--- config.mk ---
export PLATFORM = ihp-sg13g2
export DESIGN_NAME = bram_fifo_ctrl
export DESIGN_NICKNAME = d
export VERILOG_FILES = /design/src/rtl/bram_fifo_ctrl.sv
export SDC_FILE = /design/constraint.sdc
export NUM_CORES = 1
export LEC_CHECK = 0
export BUFFER_PORTS_ARGS = -buffer_cell sg13g2_buf_4
export CORE_UTILIZATION = 53
export CTS_BUF_LIST = sg13g2_buf_8
export CTS_CLUSTER_SIZE = 6
export DETAILED_ROUTE_END_ITERATION = 10
export GPL_TIMING_DRIVEN = 0
export PLACE_DENSITY = 0.86
export SYNTH_ARGS = -nofsm -noshare
export SYNTH_HDL_FRONTEND = slang
export SYNTH_SLANG_ARGS = --single-unit
--- constraint.sdc ---
create_clock -name clk_i -period 2.25 [get_ports clk_i]
set_input_delay 0.225 -clock clk_i [delete_from_list [all_inputs] [get_ports clk_i]]
set_output_delay 0.225 -clock clk_i [all_outputs]
set_load 0.01 [all_outputs]
--- src/rtl/bram_fifo_ctrl.sv ---
// Streaming FIFO controller around a simple dual-address block RAM with a
// one-cycle registered read; a 2-entry output buffer hides the read latency.
module bram_fifo_ctrl #(
  parameter int memSize_p   = 8,
  parameter int dataWidth_p = 16
) (
  input  logic                   clk_i,
  input  logic                   rst_ni,
  input  logic [dataWidth_p-1:0] in_data_i,
  input  logic                   in_valid_i,
  output logic                   in_ready_o,
  output logic [dataWidth_p-1:0] out_data_o,
  output logic                   out_valid_o,
  input  logic                   out_ready_i,
  output logic                   mem_write_o,
  output logic                   mem_read_o,
  output logic [memSize_p-1:0]   mem_waddr_o,
  output logic [memSize_p-1:0]   mem_raddr_o,
  output logic [dataWidth_p-1:0] mem_wdata_o,
  input  logic [dataWidth_p-1:0] mem_rdata_i,
  output logic [memSize_p:0]     count_o,
  output logic                   full_o,
  output logic                   empty_o
);

  localparam logic [memSize_p:0] depth_c = {1'b1, {memSize_p{1'b0}}};
  localparam logic [memSize_p:0] zero_c  = {(memSize_p+1){1'b0}};
  localparam logic [memSize_p:0] one_c   = {{memSize_p{1'b0}}, 1'b1};

  logic [memSize_p:0]     wptr_r, rptr_r, count_s;
  logic [1:0]             occ_r, occ_next_s;
  logic                   inflight_r, valid_r;
  logic [dataWidth_p-1:0] head_r, tail_r;
  logic                   read_issue_s, write_s, pop_s, full_s, empty_s;

  assign count_s = wptr_r - rptr_r;
  assign full_s  = (count_s == depth_c);
  assign empty_s = (count_s == zero_c);

  // Reads win over writes because the RAM drops a read that coincides with a write.
  assign read_issue_s = !empty_s && (({1'b0, occ_r} + {2'b00, inflight_r}) < 3'd2);
  assign in_ready_o   = rst_ni && !full_s && !read_issue_s;
  assign write_s      = in_valid_i && in_ready_o;
  assign pop_s        = valid_r && out_ready_i;

  assign mem_read_o  = read_issue_s;
  assign mem_raddr_o = rptr_r[memSize_p-1:0];
  assign mem_write_o = write_s;
  assign mem_waddr_o = wptr_r[memSize_p-1:0];
  assign mem_wdata_o = in_data_i;
  assign count_o     = count_s;
  assign full_o      = full_s;
  assign empty_o     = empty_s;
  assign out_valid_o = valid_r;
  assign out_data_o  = head_r;

  // Next buffer occupancy from landing read data and consumer pops.
  always_comb begin
    occ_next_s = occ_r;
    case ({inflight_r, pop_s})
      2'b10:   occ_next_s = occ_r + 2'd1;
      2'b01:   occ_next_s = occ_r - 2'd1;
      default: occ_next_s = occ_r;
    endcase
  end

  // Pointers, in-flight flag and occupancy state.
  always_ff @(posedge clk_i or negedge rst_ni) begin
    if (!rst_ni) begin
      wptr_r     <= zero_c;
      rptr_r     <= zero_c;
      inflight_r <= 1'b0;
      occ_r      <= 2'd0;
      valid_r    <= 1'b0;
    end else begin
      if (write_s) begin
        wptr_r <= wptr_r + one_c;
      end
      if (read_issue_s) begin
        rptr_r <= rptr_r + one_c;
      end
      inflight_r <= read_issue_s;
      occ_r      <= occ_next_s;
      valid_r    <= (occ_next_s != 2'd0);
    end
  end

  // Output buffer: head is presented downstream, tail queues behind it.
  always_ff @(posedge clk_i or negedge rst_ni) begin
    if (!rst_ni) begin
      head_r <= {dataWidth_p{1'b0}};
      tail_r <= {dataWidth_p{1'b0}};
    end else if (inflight_r && pop_s) begin
      if (occ_r == 2'd2) begin
        head_r <= tail_r;
        tail_r <= mem_rdata_i;
      end else begin
        head_r <= mem_rdata_i;
      end
    end else if (inflight_r) begin
      if (occ_r == 2'd0) begin
        head_r <= mem_rdata_i;
      end else begin
        tail_r <= mem_rdata_i;
      end
    end else if (pop_s) begin
      head_r <= tail_r;
    end
  end

endmodule

--- ihp-sg13g2_excerpts/config.mk ---
# From ihp-sg13g2/config.mk (excerpt)
# The design's config.mk overrides what is set with ?=.
export DONT_USE_CELLS += \
sg13g2_lgcp_1 \
sg13g2_sighold \
sg13g2_slgcp_1 \
sg13g2_dfrbp_2
export IO_PLACER_V ?= Metal2
export IO_PLACER_H ?= Metal3
export MIN_ROUTING_LAYER    ?= Metal2
export MAX_ROUTING_LAYER    ?= Metal5
--- ihp-sg13g2_excerpts/tech.lef ---
# From ihp-sg13g2/lef/sg13g2_tech.lef (excerpt)
LAYER Metal2
  TYPE ROUTING ;
  DIRECTION VERTICAL ;
  PITCH 0.48 ;
  WIDTH 0.20 ;
END Metal2
LAYER Metal3
  TYPE ROUTING ;
  DIRECTION HORIZONTAL ;
  PITCH 0.42 ;
  WIDTH 0.20 ;
END Metal3
LAYER Metal4
  TYPE ROUTING ;
  DIRECTION VERTICAL ;
  PITCH 0.48 ;
  WIDTH 0.20 ;
END Metal4
LAYER Metal5
  TYPE ROUTING ;
  DIRECTION HORIZONTAL ;
  PITCH 0.42 ;
  WIDTH 0.20 ;
END Metal5
# From ihp-sg13g2/lef/sg13g2_stdcell.lef (excerpt)
SITE CoreSite
  CLASS CORE ;
  SIZE 0.48 BY 3.78 ;
END CoreSite
--- ihp-sg13g2_excerpts/setRC.tcl ---
# From ihp-sg13g2/setRC.tcl (excerpt)
# Resistance in kohm and capacitance in pF, per um of wire. Final timing uses extracted values instead.
set_layer_rc -layer Metal2 -resistance 2.53519E-03 -capacitance 1.69121E-04
set_layer_rc -layer Metal3 -resistance 1.54329E-03 -capacitance 1.82832E-04
set_layer_rc -layer Metal4 -resistance 6.31424E-04 -capacitance 1.66454E-04
set_layer_rc -layer Metal5 -resistance 6.84051E-04 -capacitance 8.57431E-05
set_wire_rc -signal -resistance 2.07259E-03 -capacitance 1.73072E-04
set_wire_rc -clock -resistance 2.48603E-03 -capacitance 1.44812E-04
--- ihp-sg13g2_excerpts/cells.lib ---
/* Parts of the Liberty data used for synthesis and timing (excerpt, values as in the source). It
   holds, for a selection of cell families, the type with the most total area after synthesis of the
   first run. It also covers part of the worst setup path after synthesis of the first run. Some of
   that path's arcs have their delay table, in full. Other cells, attributes and tables are omitted.
   */
/* ihp-sg13g2/lib/sg13g2_stdcell_typ_1p20V_25C.lib */
library (sg13g2_stdcell_typ_1p20V_25C) {
  delay_model : table_lookup;
  capacitive_load_unit (1,pf);
  leakage_power_unit : "1pW";
  time_unit : "1ns";
  voltage_unit : "1V";
  nom_temperature : 25;
  nom_voltage : 1.2;
  operating_conditions (sg13g2_stdcell_typ_1p20V_25C) {
    process : 1;
    temperature : 25;
    voltage : 1.2;
  }
  lu_table_template (TIMING_DELAY_7x7ds1) {
    variable_1 : input_net_transition;
    variable_2 : total_output_net_capacitance;
  }
  cell (sg13g2_dfrbpq_1) {
    area : 48.9888;
    cell_leakage_power : 510.516;
    pin (Q) {
      direction : "output";
      function : "IQ";
    }
    pin (CLK) {
      direction : "input";
      capacitance : 0.00276968;
    }
    pin (D) {
      direction : "input";
      capacitance : 0.00141962;
    }
    pin (RESET_B) {
      direction : "input";
      capacitance : 0.00508666;
    }
    ff (IQ,IQN) {
      clear : "RESET_B'";
      clocked_on : "CLK";
      next_state : "D";
    }
  }
  cell (sg13g2_mux2_1) {
    area : 18.144;
    cell_leakage_power : 246.339;
    pin (X) {
      direction : "output";
      function : "(!S*A0)+(S*A1)";
    }
    pin (A0) {
      direction : "input";
      capacitance : 0.00278055;
    }
    pin (A1) {
      direction : "input";
      capacitance : 0.00288461;
    }
    pin (S) {
      direction : "input";
      capacitance : 0.00505031;
    }
  }
  cell (sg13g2_mux2_2) {
    area : 19.9584;
    pin (X) {
      direction : "output";
      function : "(!S*A0)+(S*A1)";
      timing () {
        related_pin : "A0";
        timing_sense : positive_unate;
        timing_type : combinational;
        cell_fall (TIMING_DELAY_7x7ds1) {
          index_1 ("0.0186, 0.0966, 0.174, 0.3294, 0.6408, 1.263, 2.5074");
          index_2 ("0.001, 0.0468, 0.078, 0.1296, 0.216, 0.36, 0.6");
          values ( \
            "0.117344, 0.205617, 0.244768, 0.304757, 0.401746, 0.561746, 0.827735", \
            "0.150593, 0.239095, 0.278648, 0.338579, 0.435648, 0.595608, 0.862106", \
            "0.178231, 0.268842, 0.30834, 0.368692, 0.465879, 0.625767, 0.892101", \
            "0.221289, 0.316626, 0.357023, 0.417799, 0.515155, 0.675228, 0.941223", \
            "0.284356, 0.389728, 0.431096, 0.492923, 0.590769, 0.751275, 1.01732", \
            "0.367454, 0.490931, 0.535836, 0.59984, 0.696788, 0.857342, 1.12393", \
            "0.484498, 0.627835, 0.678827, 0.747027, 0.847704, 1.00781, 1.27385" \
          );
        }
      }
    }
    pin (A0) {
      direction : "input";
      capacitance : 0.00277208;
    }
    pin (A1) {
      direction : "input";
      capacitance : 0.00287527;
    }
    pin (S) {
      direction : "input";
      capacitance : 0.00504218;
    }
  }
  cell (sg13g2_nand3_1) {
    area : 9.072;
    pin (Y) {
      direction : "output";
      function : "!(A*B*C)";
      timing () {
        related_pin : "B";
        timing_sense : negative_unate;
        timing_type : combinational;
        cell_fall (TIMING_DELAY_7x7ds1) {
          index_1 ("0.0186, 0.0966, 0.174, 0.3294, 0.6408, 1.263, 2.5074");
          index_2 ("0.001, 0.0234, 0.039, 0.0648, 0.108, 0.18, 0.3");
          values ( \
            "0.0533148, 0.188643, 0.281644, 0.435409, 0.692412, 1.12095, 1.83511", \
            "0.0793009, 0.223065, 0.316535, 0.470481, 0.727995, 1.15692, 1.87092", \
            "0.0964369, 0.254611, 0.349713, 0.504202, 0.761771, 1.19054, 1.9057", \
            "0.119542, 0.308527, 0.411013, 0.569884, 0.82877, 1.25777, 1.97299", \
            "0.151558, 0.395689, 0.514605, 0.689952, 0.960926, 1.39386, 2.10871", \
            "0.19783, 0.52577, 0.675432, 0.886294, 1.19177, 1.65365, 2.38264", \
            "0.268195, 0.709684, 0.911292, 1.18024, 1.55747, 2.09096, 2.88425" \
          );
        }
      }
    }
    pin (A) {
      direction : "input";
      capacitance : 0.00287977;
    }
    pin (B) {
      direction : "input";
      capacitance : 0.00300949;
    }
    pin (C) {
      direction : "input";
      capacitance : 0.00297917;
    }
  }
  cell (sg13g2_xnor2_1) {
    area : 14.5152;
    cell_leakage_power : 194.767;
    pin (Y) {
      direction : "output";
      function : "!(A^B)";
    }
    pin (A) {
      direction : "input";
      capacitance : 0.00562179;
    }
    pin (B) {
      direction : "input";
      capacitance : 0.00508831;
    }
  }
}
# == Use of the excerpt's cells after synthesis of the first run ==
# synth_cells_by_type
cell_type,count,total_area_um2
dfrbpq_1,54,2645.4
mux2_1,48,870.9
xnor2_1,24,348.4
nand3_1,4,36.3
mux2_2,1,20.0
other types (26),150,1348.1
all cells,281,5269.0

# == Slew, load and delay along the worst setup path after synthesis of the first run ==
# No wires, ideal clock.
# synth_path_start
path_type,reg-to-reg
launch_clock_arrival_ns,0.0000
# synth_path_arcs
cell_type,pins,edge_in_out,input_transition_ns,load_pF,cell_delay_ns,t_out_ns
dfrbpq_1,CLK -> Q,rise -> rise,0.0000,0.0244,0.2154,0.2154
nor2b_2,B_N -> Y,rise -> rise,0.1073,0.0122,0.1533,0.3686
a221oi_1,B2 -> Y,rise -> fall,0.0750,0.0120,0.1210,0.4896
o21ai_1,A2 -> Y,fall -> rise,0.1234,0.0094,0.1583,0.6480
nand3_1,B -> Y,rise -> fall,0.1394,0.0173,0.1994,0.8474
a221oi_1,B2 -> Y,fall -> rise,0.1745,0.0031,0.1769,1.0242
a221oi_1,B2 -> Y,rise -> fall,0.1198,0.0056,0.1078,1.1320
xnor2_1,A -> Y,fall -> rise,0.0905,0.0119,0.1463,1.2783
inv_2,A -> Y,rise -> fall,0.1358,0.0127,0.0632,1.3415
mux2_2,A0 -> X,fall -> fall,0.0449,0.0084,0.1429,1.4844
buf_8,A -> X,fall -> fall,0.0452,0.0330,0.0870,1.5714
nor2_1,A -> Y,fall -> rise,0.0287,0.0151,0.1281,1.6996
xnor2_1,B -> Y,rise -> rise,0.1476,0.0014,0.1156,1.8152
# synth_capture
t_arrival_ns,1.8152
t_required_ns,2.1198
path_slack_ns,0.3045

==> results of run 1 <==
-- final cells by class --
type,instances,area [µm²]
Clock inverter,2,10.9
Timing Repair Buffer,126,1550
Inverter,11,63.5
Buffer,39,285
Multi-Input combinational cell,176,2260
Sequential cell,54,2660
Clock buffer,9,212
Fill cell,431,2720
-- report_power, final --
group | internal [W] | switching (W)
Sequential | 0.00193 | 0.000219
Clock | 0.000297 | 0.000221
Combinational | 0.00128 | 0.000911
Total | 0.00351 | 0.00135
-- worst max-delay path: cells and delay by family, from the launching register on --
| kind | cells | cell delay [ns] |
|---|---|---|
| flops | 1 | 0.19 |
| xor+xnor | 1 | 0.13 |
| mux | 1 | 0.16 |
| buf+inv | 6 | 0.57 |
| compound gates | 4 | 0.42 |
| simple gates | 3 | 0.41 |
-- cells by family after synthesis --
family / count (synthesis) / synth area share (%)
mux: 49 / 16.9
flops: 54 / 50.2
xor+xnor: 34 / 9.37
simple gates: 76 / 13.3
buf+inv: 51 / 7.02
compound gates: 17 / 3.24
-- cell usage after synthesis, types with 3 or more instances --
library cell / number
nor2b_1: 5
inv_1: 10
or2_1: 3
nor2_1: 18
buf_1: 38
nand2b_1: 5
xnor2_1: 24
nand3_1: 4
a221oi_1: 3
nand2_1: 12
o21ai_1: 10
dfrbpq_1: 54
mux2_1: 48
xor2_1: 10
nand4_1: 6
nor3_1: 7
and2_1: 5
a21oi_1: 4
nand3b_1: 3
-- flip-flops by register name, indices dropped and copies added (netlist names) --
register / flops
out_data_o: 16
tail_r: 16
rptr_r: 9
wptr_r: 9
occ_r: 2
inflight_r: 1
out_valid_o: 1
-- through the flow --
| step | hold WS (ns) | instance area [µm²] | setup WS [ns] | setup TNS [ns] | util [%] |
|---|---|---|---|---|---|
| 6_report | 0.248 | 7050 | -0.0135 | -0.0251 | 72.1 |
| 3_5_place_dp | 0.279 | 6570 | -0.271 | -1.80 | 67.3 |
| 5_1_grt | 0.237 | 7050 | -0.180 | -0.802 | 72.1 |
| 3_3_place_gp | 0.278 | 6460 | 0.0424 | 0 | 66.1 |
| 2_1_floorplan | 0.266 | 5270 | 0.305 | 0 | - |
| 4_1_cts | 0.238 | 6960 | 0.00706 | 0 | 71.3 |
-- how the worst min path moves through the flow --
| stage | depth (start not counted) | endpoint | slack [ns] |
|---|---|---|---|
| 2_1_floorplan | 1 | wptr_r[8]$_DFFE_PN0P_ | 0.27 |
| 3_3_place_gp | 1 | wptr_r[8]$_DFFE_PN0P_ | 0.28 |
| 3_5_place_dp | 1 | wptr_r[8]$_DFFE_PN0P_ | 0.28 |
| 4_1_cts | 2 | tail_r[1]$_DFFE_PN0P_ | 0.24 |
| 5_1_grt | 2 | tail_r[1]$_DFFE_PN0P_ | 0.24 |
| 6_report | 2 | tail_r[1]$_DFFE_PN0P_ | 0.25 |
-- per-layer routing --
layer   share of wire (%)  track usage [%]  up-vias
Metal1                  -                -     1237
Metal2                 58             23.7     1027
Metal3                 39             11.4       54
Metal4                2.5            0.182        0
Metal5                  0                0        -
-- what timing repair did --
item	4_1_cts	5_1_grt
pin swaps	8	8
gates resized for setup	14	6
setup endpoints to repair	17	10
endpoints found under the hold margin	0	0
setup buffers	17	16
-- placed cells by master (no fill, tap or decap), drive strengths merged --
master / Yosys / final
nand4: 6 / 6
mux2: 49 / 49
dfrbpq: 54 / 54
o21ai: 10 / 10
inv: 11 / 13
nand3b: 3 / 3
and3: 1 / 1
xor2: 10 / 10
nor4: 2 / 2
xnor2: 24 / 24
nor2: 18 / 18
nor3: 7 / 7
a221oi: 3 / 3
nor2b: 6 / 6
a21oi: 4 / 4
nand3: 4 / 4
and2: 5 / 5
buf: 40 / 174
and4: 2 / 2
or2: 4 / 4
nand2b: 6 / 6
nand2: 12 / 12
==> results.json, run 1 <==
{
  "outcome": "finished with violations",
  "violations": "setup timing",
  "drt.antenna.violating_nets": 0,
  "diodes": 0,
  "grt_use_total_pct": 8.45,
  "vdd.ir_drop.worst_v": 0.00924,
  "worst-setup-path-type": "flop to output pin",
  "endpoint": "mem_write_o",
  "gr-total-overflow": 0,
  "worst_ep_required_time_ns": 2.03,
  "internal_reg_to_reg_setup_slack_ns": 0.10,
  "floorplan.initialDensity_pct": 54.0,
  "dp.cells": 378,
  "drt_drc_violations_left": 0,
  "yosys_warnings": 1,
  "clock-root-buffer": "buf_8",
  "max_slew.worst_pin.slew_ns": 0.293,
  "ys_seq_elements": 54,
  "die-height_um": 135,
  "dp_hpwl_um": 8530,
  "synth-seq-area-share_pct": 50.2,
  "critical_path.slowest_cell": "nand3_1",
  "syn_area_per_cell_um2": 18.8,
  "antenna_found_initial": 0,
  "grt_pass1_vias": 2378,
  "worst_clock_skew_ns": 0.00149,
  "clockBufferDepth": 2,
  "routabilityCongestion": 0.516,
  "hold_path.class": "primary input to flop",
  "worst_slack_ns": -0.0135,
  "post-layout-total-power_w": 0.00486,
  "max_capacitance_violation_count": 0,
  "vias_per_cell": 5.56,
  "timing.final.max_slew_violations": 0,
  "layout.cells.non_filler": 417,
  "worstSetupEndpointType": "output pin",
  "netlist_area_um2": 5270,
  "fanout_violations": 0,
  "synth.net_count": 317,
  "via_count": 2318,
  "std_cell_rows": 26,
  "synthFlopType": "dfrbpq_1",
  "synth.area.top_cells": "dfrbpq_1 (50%), mux2_1 (17%), xnor2_1 (6.6%), buf_1 (5.2%), xor2_1 (2.8%)",
  "top_level_ports": 99,
  "setup_violations": 2,
  "r2r_cells": 16,
  "postSynthCellCount": 281,
  "rsz_0062_raised_after_global_routing": "yes",
  "critical_path.reg2reg.startpoint": "rptr_r[1]$_DFFE_PN0P_",
  "placeableCoreArea_um2": 9770,
  "buffer_ports.inserted": 82,
  "first_iter_violations": 176,
  "fin_hold_viols": 0,
  "cts_num_sinks": 54,
  "worstSkewPairLatency_ns": 0.17,
  "total_die_area_um2": 18100,
  "ratio_of_cells_with_drive_above_1_in_the_final_layout_pct": 27.1,
  "first_pass_grt_wire_length_um": 16900,
  "cp-startpoint": "rptr_r[1]$_DFFE_PN0P_",
  "layout.nets": 453,
  "timing.critical_path.slowest_cell_delay_ns": 0.21,
  "grt_max_degree": 9,
  "critPathMaxFanout": 8,
  "worstPathArrival_ns": 2.04,
  "fin_crit_ns": 2.26,
  "synth_largest_area_cell": "dfrbpq_1",
  "worstSetupStartpointType": "flop",
  "cts_hold_buf": 0,
  "drt_wl_total_um": 11000,
  "metal4WireLength_um": 274,
  "cts.htree.levels": 3,
  "power.density_cell_area_nw_per_um2": 690,
  "min_from": "mem_rdata_i[1]",
  "wl_on_metal2_um": 6420,
  "area_growth_syn_to_layout_pct": 33.7,
  "fin_crit_sh_pct": 101,
  "tritoncts_clock_tree": "built",
  "share_of_the_synthesized_area_in_the_top_cell_type_pct": 50.2,
  "die_w_um": 135,
  "numCtsBuffers": 9,
  "n_tap_cell": 0,
  "r2r_end": "wptr_r[3]$_DFFE_PN0P_",
  "drt-pass1-iter-count": 4,
  "timing.fmax_mhz": 442,
  "wl_per_cell_um": 26.4,
  "path_cells": "buf_1 > nor2b_2 > a221oi_1 > o21ai_1 > nand3_1 > buf_1 > o21ai_1 > a221oi_1 > xnor2_1 > buf_2 > inv_2 > mux2_2 > buf_8 > nor2_2 > buf_8",
  "route.metal3.wl_um": 4320,
  "clk_transition_reported_paths_ns": 0.03,
  "timing.max_slew.rel_slack_pct": 88.3,
  "synth_cell_types": 31,
  "power.leakage_nw": 229
}
(Power assumes the default switching activity.)
==> inputs of run 2 (changes only) <==
- CTS_CLUSTER_DIAMETER: default -> 100
- CTS_CLUSTER_SIZE: 6 -> default
- MAX_ROUTING_LAYER: default -> Metal4
==> run 2 against run 1 <==
Against the previous run: the run still ends with setup timing unresolved; worst hold slack hardly changed; clock skew increased by 0.00078 ns; die area unchanged; flip-flop and latch count stayed put; largest cell class unchanged.
==> results.json, run 2 (synthesis results as in run 1) <==
{
  "outcome": "finished with violations",
  "violations": "setup timing",
  "clock-root-buffer": "buf_8",
  "timing.max_slew.rel_slack_pct": 88.4,
  "clk_transition_reported_paths_ns": 0.03,
  "r2r_cells": 16,
  "gr-total-overflow": 0,
  "power.leakage_nw": 229,
  "diodes": 0,
  "worst-setup-path-type": "flop to output pin",
  "drt-pass1-iter-count": 4,
  "max_capacitance_violation_count": 0,
  "drt.antenna.violating_nets": 0,
  "std_cell_rows": 26,
  "critPathMaxFanout": 8,
  "first_pass_grt_wire_length_um": 16900,
  "total_die_area_um2": 18100,
  "dp.cells": 378,
  "multi_input_area_um2": 2260,
  "worstSkewPairLatency_ns": 0.17,
  "fin_crit_ns": 2.27,
  "max_slew.worst_pin.slew_ns": 0.291,
  "regArea_um2": 2660,
  "grt_max_degree": 9,
  "cp_num_buf_inv": 6,
  "post-layout-total-power_w": 0.00486,
  "final.setup.tns_ns": -0.0286,
  "nFillCells": 431,
  "ratio_of_cells_with_drive_above_1_in_the_final_layout_pct": 27.1,
  "route.metal3.wl_um": 4370,
  "floorplan.initialDensity_pct": 54.0,
  "buffer_ports.inserted": 82,
  "placeableCoreArea_um2": 9770,
  "fanout_violations": 0,
  "antenna_found_initial": 0,
  "timing.critical_path.slowest_cell_delay_ns": 0.21,
  "hold_path.class": "primary input to flop",
  "n_tap_cell": 0,
  "cts_num_sinks": 54,
  "routabilityCongestion": 0.642,
  "grt_pass1_vias": 2387,
  "layout.cell_area.non_filler_um2": 7050,
  "postPlaceCellArea_um2": 6570,
  "layout.cells.non_filler": 417,
  "vdd.ir_drop.worst_v": 0.00915,
  "critical_path.slowest_cell": "nand3_1",
  "numCtsBuffers": 9,
  "clockBufferDepth": 2,
  "top_level_ports": 99,
  "mostFrequentLayoutCells": "buf_4 (81), buf_1 (78), mux2_1 (48), dfrbpq_1 (48), xnor2_1 (24)",
  "path_cells": "buf_1 > nor2b_2 > a221oi_1 > o21ai_1 > nand3_1 > buf_1 > o21ai_1 > a221oi_1 > xnor2_1 > buf_2 > inv_2 > mux2_2 > buf_8 > nor2_2 > buf_8",
  "holdPathStages": 2,
  "vias_per_cell": 5.62,
  "layout_commonest_cell": "buf_4",
  "worst_path_dominant_cell_family": "buffers and inverters",
  "wl_on_metal2_um": 6360,
  "drt_wl_total_um": 11000,
  "worstSetupStartpointType": "flop",
  "cts_hold_buf": 0,
  "dp_hpwl_um": 8530,
  "path_depth": 15,
  "layout.nets": 453,
  "worst_clock_skew_ns": 0.00227,
  "fin_hold_viols": 0,
  "die_w_um": 135,
  "area_growth_syn_to_layout_pct": 33.7,
  "setup_violations": 2,
  "via_count": 2342,
  "wl_per_cell_um": 26.5,
  "drt_drc_violations_left": 0,
  "top_layer": "Metal4",
  "first_iter_violations": 148,
  "grt_use_total_pct": 11.8,
  "die-height_um": 135,
  "tritoncts_clock_tree": "built",
  "worstPathArrival_ns": 2.04,
  "cts.htree.levels": 3,
  "worst_ep_required_time_ns": 2.03,
  "worst_slack_ns": -0.0171,
  "worstSetupEndpointType": "output pin",
  "power.density_cell_area_nw_per_um2": 690,
  "metal4WireLength_um": 319,
  "timing.fmax_mhz": 441,
  "rsz_0062_raised_after_global_routing": "yes",
  "timing.final.max_slew_violations": 0,
  "fin_crit_sh_pct": 101
}
-- run 2: cell counts in the layout (fill, tap and decap cells not counted) --
No cell type changed its count.
-- run 2: metrics by stage --
step	util, %	hold slack [ns]	setup slack (ns)
after CTS	71.3	0.238	0.00706
after floorplan	-	0.266	0.305
after global placement	66.1	0.278	0.0424
after global routing	72.1	0.234	-0.184
after detailed placement	67.3	0.279	-0.271
final	72.1	0.248	-0.0171
-- run 2: layout make-up --
cell class | instances | area share, %
multi-input cells | 176 | 32.1
clock buffers | 9 | 3.01
flip-flops and latches | 54 | 37.7
plain buffers | 39 | 4.04
inverters | 11 | 0.901
clock inverters | 2 | 0.155
repair buffers | 126 | 22.1
-- run 2: path summary, 6_finish.rpt --
kind	endpoint	slack (ns)	startpoint
setup / recovery	mem_write_o	-0.02	rptr_r[1]$_DFFE_PN0P_
hold / removal	tail_r[1]$_DFFE_PN0P_	0.25	mem_rdata_i[1]
setup reg to reg	wptr_r[3]$_DFFE_PN0P_	0.10	rptr_r[1]$_DFFE_PN0P_
hold reg to reg	wptr_r[8]$_DFFE_PN0P_	0.29	wptr_r[8]$_DFFE_PN0P_
max in group asynchronous	tail_r[14]$_DFFE_PN0P_	1.27	rst_ni
min in group asynchronous	tail_r[3]$_DFFE_PN0P_	0.40	rst_ni
-- run 2: repair_timing --
action                                  in CTS  in global routing
endpoints found under the setup margin      17                 10
setup buffers                               17                 16
pin swaps                                    8                  8
resized for setup                           14                  6
-- run 2: metal layers --
metal | track usage [%] | up-vias
Metal5 | - | -
Metal3 | 11.5 | 77
Metal1 | - | 1240
Metal2 | 23.8 | 1025
Metal4 | 0.130 | 0
-- run 2: report_power, final --
group / switching [W] / total (W) / internal, W
Clock: 0.000222 / 0.000519 / 0.000297
Combinational: 0.000912 / 0.00219 / 0.00128
Sequential: 0.000218 / 0.00215 / 0.00193
-- run 2: worst reg2reg max path, delay by kind of cell (launching register included) --
| family | cells | stage delay [ns] |
|---|---|---|
| AND/OR/NAND/NOR | 3 | 0.48 |
| AO/OA/AOI/OAI | 4 | 0.43 |
| multiplexers | 1 | 0.16 |
| flip-flops | 1 | 0.19 |
| buffers and inverters | 6 | 0.54 |
| XOR/XNOR | 2 | 0.24 |
==> inputs of run 3 (changes only) <==
- CELL_PAD_IN_SITES_DETAIL_PLACEMENT: default -> 0
- CELL_PAD_IN_SITES_GLOBAL_PLACEMENT: default -> 1
- CORE_UTILIZATION: 53 -> 42
==> run 3 against run 2 <==
Against the previous run: clock power about the same; flip-flop and latch count unchanged; routed wire length down 4.0%; cell count down 2.4%; critical endpoint is now mem_read_o; non-clock buffer count down 10; worst setup slack better by 0.11 ns; critical path depth down 2; the run now ends clean; sequential power about the same.
==> results.json, run 3 (synthesis results as in run 1) <==
{
  "buffer_ports.inserted": 82,
  "clock-root-buffer": "buf_8",
  "cp_num_buf_inv": 4,
  "regArea_um2": 2650,
  "floorplan.initialDensity_pct": 43.2,
  "internal_reg_to_reg_setup_slack_ns": 0.16,
  "post-layout-total-power_w": 0.00481,
  "mostFrequentLayoutCells": "buf_4 (80), buf_1 (67), dfrbpq_1 (49)",
  "critPathMaxFanout": 8,
  "drt-pass1-iter-count": 4,
  "drt_wl_total_um": 10600,
  "fin_hold_viols": 0,
  "top_level_ports": 99,
  "ratio_of_cells_with_drive_above_1_in_the_final_layout_pct": 28.0,
  "grt_max_degree": 9,
  "worstSetupStartpointType": "flop",
  "placeableCoreArea_um2": 12200,
  "worstPathArrival_ns": 1.93,
  "cts.htree.levels": 3,
  "die_w_um": 147,
  "r2r_end": "wptr_r[2]$_DFFE_PN0P_",
  "setup_violations": 0,
  "timing.final.max_slew_violations": 0,
  "grt_pass1_vias": 2385,
  "worstSetupEndpointType": "output pin",
  "gr-total-overflow": 0,
  "diodes": 0,
  "max_capacitance_violation_count": 0,
  "cp-startpoint": "rptr_r[0]$_DFFE_PN0P_",
  "die-height_um": 147,
  "hold_path.class": "primary input to flop",
  "n_tap_cell": 0,
  "numCtsBuffers": 9,
  "path_depth": 13,
  "tritoncts_clock_tree": "built",
  "clockBufferDepth": 2,
  "dp_hpwl_um": 8200,
  "wl_per_cell_um": 26.1,
  "cts_hold_buf": 0,
  "area_growth_syn_to_layout_pct": 32.6,
  "worst-setup-path-type": "flop to output pin",
  "layout_commonest_cell": "buf_4",
  "timing.fmax_mhz": 464,
  "worst_ep_required_time_ns": 2.03,
  "final.setup.tns_ns": 0,
  "endpoint": "mem_read_o",
  "worst_clock_skew_ns": 0.00312,
  "nFillCells": 646,
  "power.leakage_nw": 381,
  "max_slew.worst_pin.slew_ns": 0.302,
  "r2r_cells": 14,
  "crit_path_frequent_cell": "a221oi_1",
  "worst_path_dominant_cell_family": "compound AO/OA/AOI/OAI gates",
  "multi_input_area_um2": 2270,
  "timing.max_slew.rel_slack_pct": 88.0,
  "fin_crit_sh_pct": 95.8,
  "critical_path.slowest_cell": "nand3_1",
  "antenna_found_initial": 0,
  "grt_use_total_pct": 9.51,
  "std_cell_rows": 29,
  "cts_num_sinks": 54,
  "vias_per_cell": 5.44,
  "routabilityCongestion": 0.648,
  "fin_crit_ns": 2.16,
  "worstSkewPairLatency_ns": 0.17,
  "first_iter_violations": 135,
  "drt_drc_violations_left": 0,
  "power.density_cell_area_nw_per_um2": 689,
  "critical_path.reg2reg.startpoint": "rptr_r[0]$_DFFE_PN0P_",
  "fanout_violations": 0,
  "first_pass_grt_wire_length_um": 16400,
  "rsz_0062_raised_after_global_routing": "yes",
  "via_count": 2216,
  "layout.nets": 443,
  "timing.critical_path.slowest_cell_delay_ns": 0.20,
  "vdd.ir_drop.worst_v": 0.00491,
  "clk_transition_reported_paths_ns": 0.03,
  "total_die_area_um2": 21600,
  "outcome": "complete, no violations",
  "drt.antenna.violating_nets": 0,
  "path_cells": "nor2b_2 > a221oi_1 > buf_2 > o21ai_1 > nand3_1 > a221oi_1 > a221oi_1 > xnor2_1 > buf_1 > nand2b_2 > buf_8 > and2_2 > buf_4"
}
run 3: what timing repair did:
action | CTS | global route
setup endpoints to repair | 11 | 9
gates resized for setup | 10 | 10
pin swaps | 7 | 6
setup buffers | 13 | 10
run 3: cell type report:
type | count | area share [%]
flip-flops and latches | 54 | 38.0
multi-input cells | 176 | 32.5
repair buffers | 117 | 21.5
plain buffers | 38 | 3.95
clock buffers | 9 | 3.04
inverters | 11 | 0.909
clock inverters | 2 | 0.156
run 3: worst min path at each step:
stage	slack (ns)	depth (start not counted)	end	startpoint
floorplan	0.27	1	wptr_r[8]$_DFFE_PN0P_	wptr_r[8]$_DFFE_PN0P_
global placement	0.28	1	wptr_r[8]$_DFFE_PN0P_	wptr_r[8]$_DFFE_PN0P_
detailed placement	0.28	1	wptr_r[8]$_DFFE_PN0P_	wptr_r[8]$_DFFE_PN0P_
CTS	0.24	2	tail_r[10]$_DFFE_PN0P_	mem_rdata_i[10]
global route	0.23	2	tail_r[13]$_DFFE_PN0P_	mem_rdata_i[13]
finish	0.25	2	tail_r[13]$_DFFE_PN0P_	mem_rdata_i[13]
run 3: power breakdown:
group	total, W	switching, W	internal (W)
Clock	0.000522	0.000224	0.000297
Combinational	0.00215	0.000881	0.00127
Sequential	0.00214	0.000212	0.00193
run 3: through the flow:
step	hold WS, ns	setup slack, ns	util, %	cell area [µm²]	cells
2_1_floorplan	0.266	0.305	-	5270	281
3_3_place_gp	0.278	0.0121	52.9	6460	363
3_5_place_dp	0.279	-0.168	53.8	6570	378
4_1_cts	0.240	0.00130	56.6	6910	401
5_1_grt	0.226	-0.0474	57.2	6990	407
6_report	0.249	0.0947	57.2	6990	407
run 3: routing by layer:
metal   routed length, µm  up-vias  global-route usage (%)
Metal5                  0        -                       -
Metal4                110        0                  0.0427
Metal1                  -     1209                       -
Metal3               4740       21                    10.7
Metal2               5760      986                    17.4
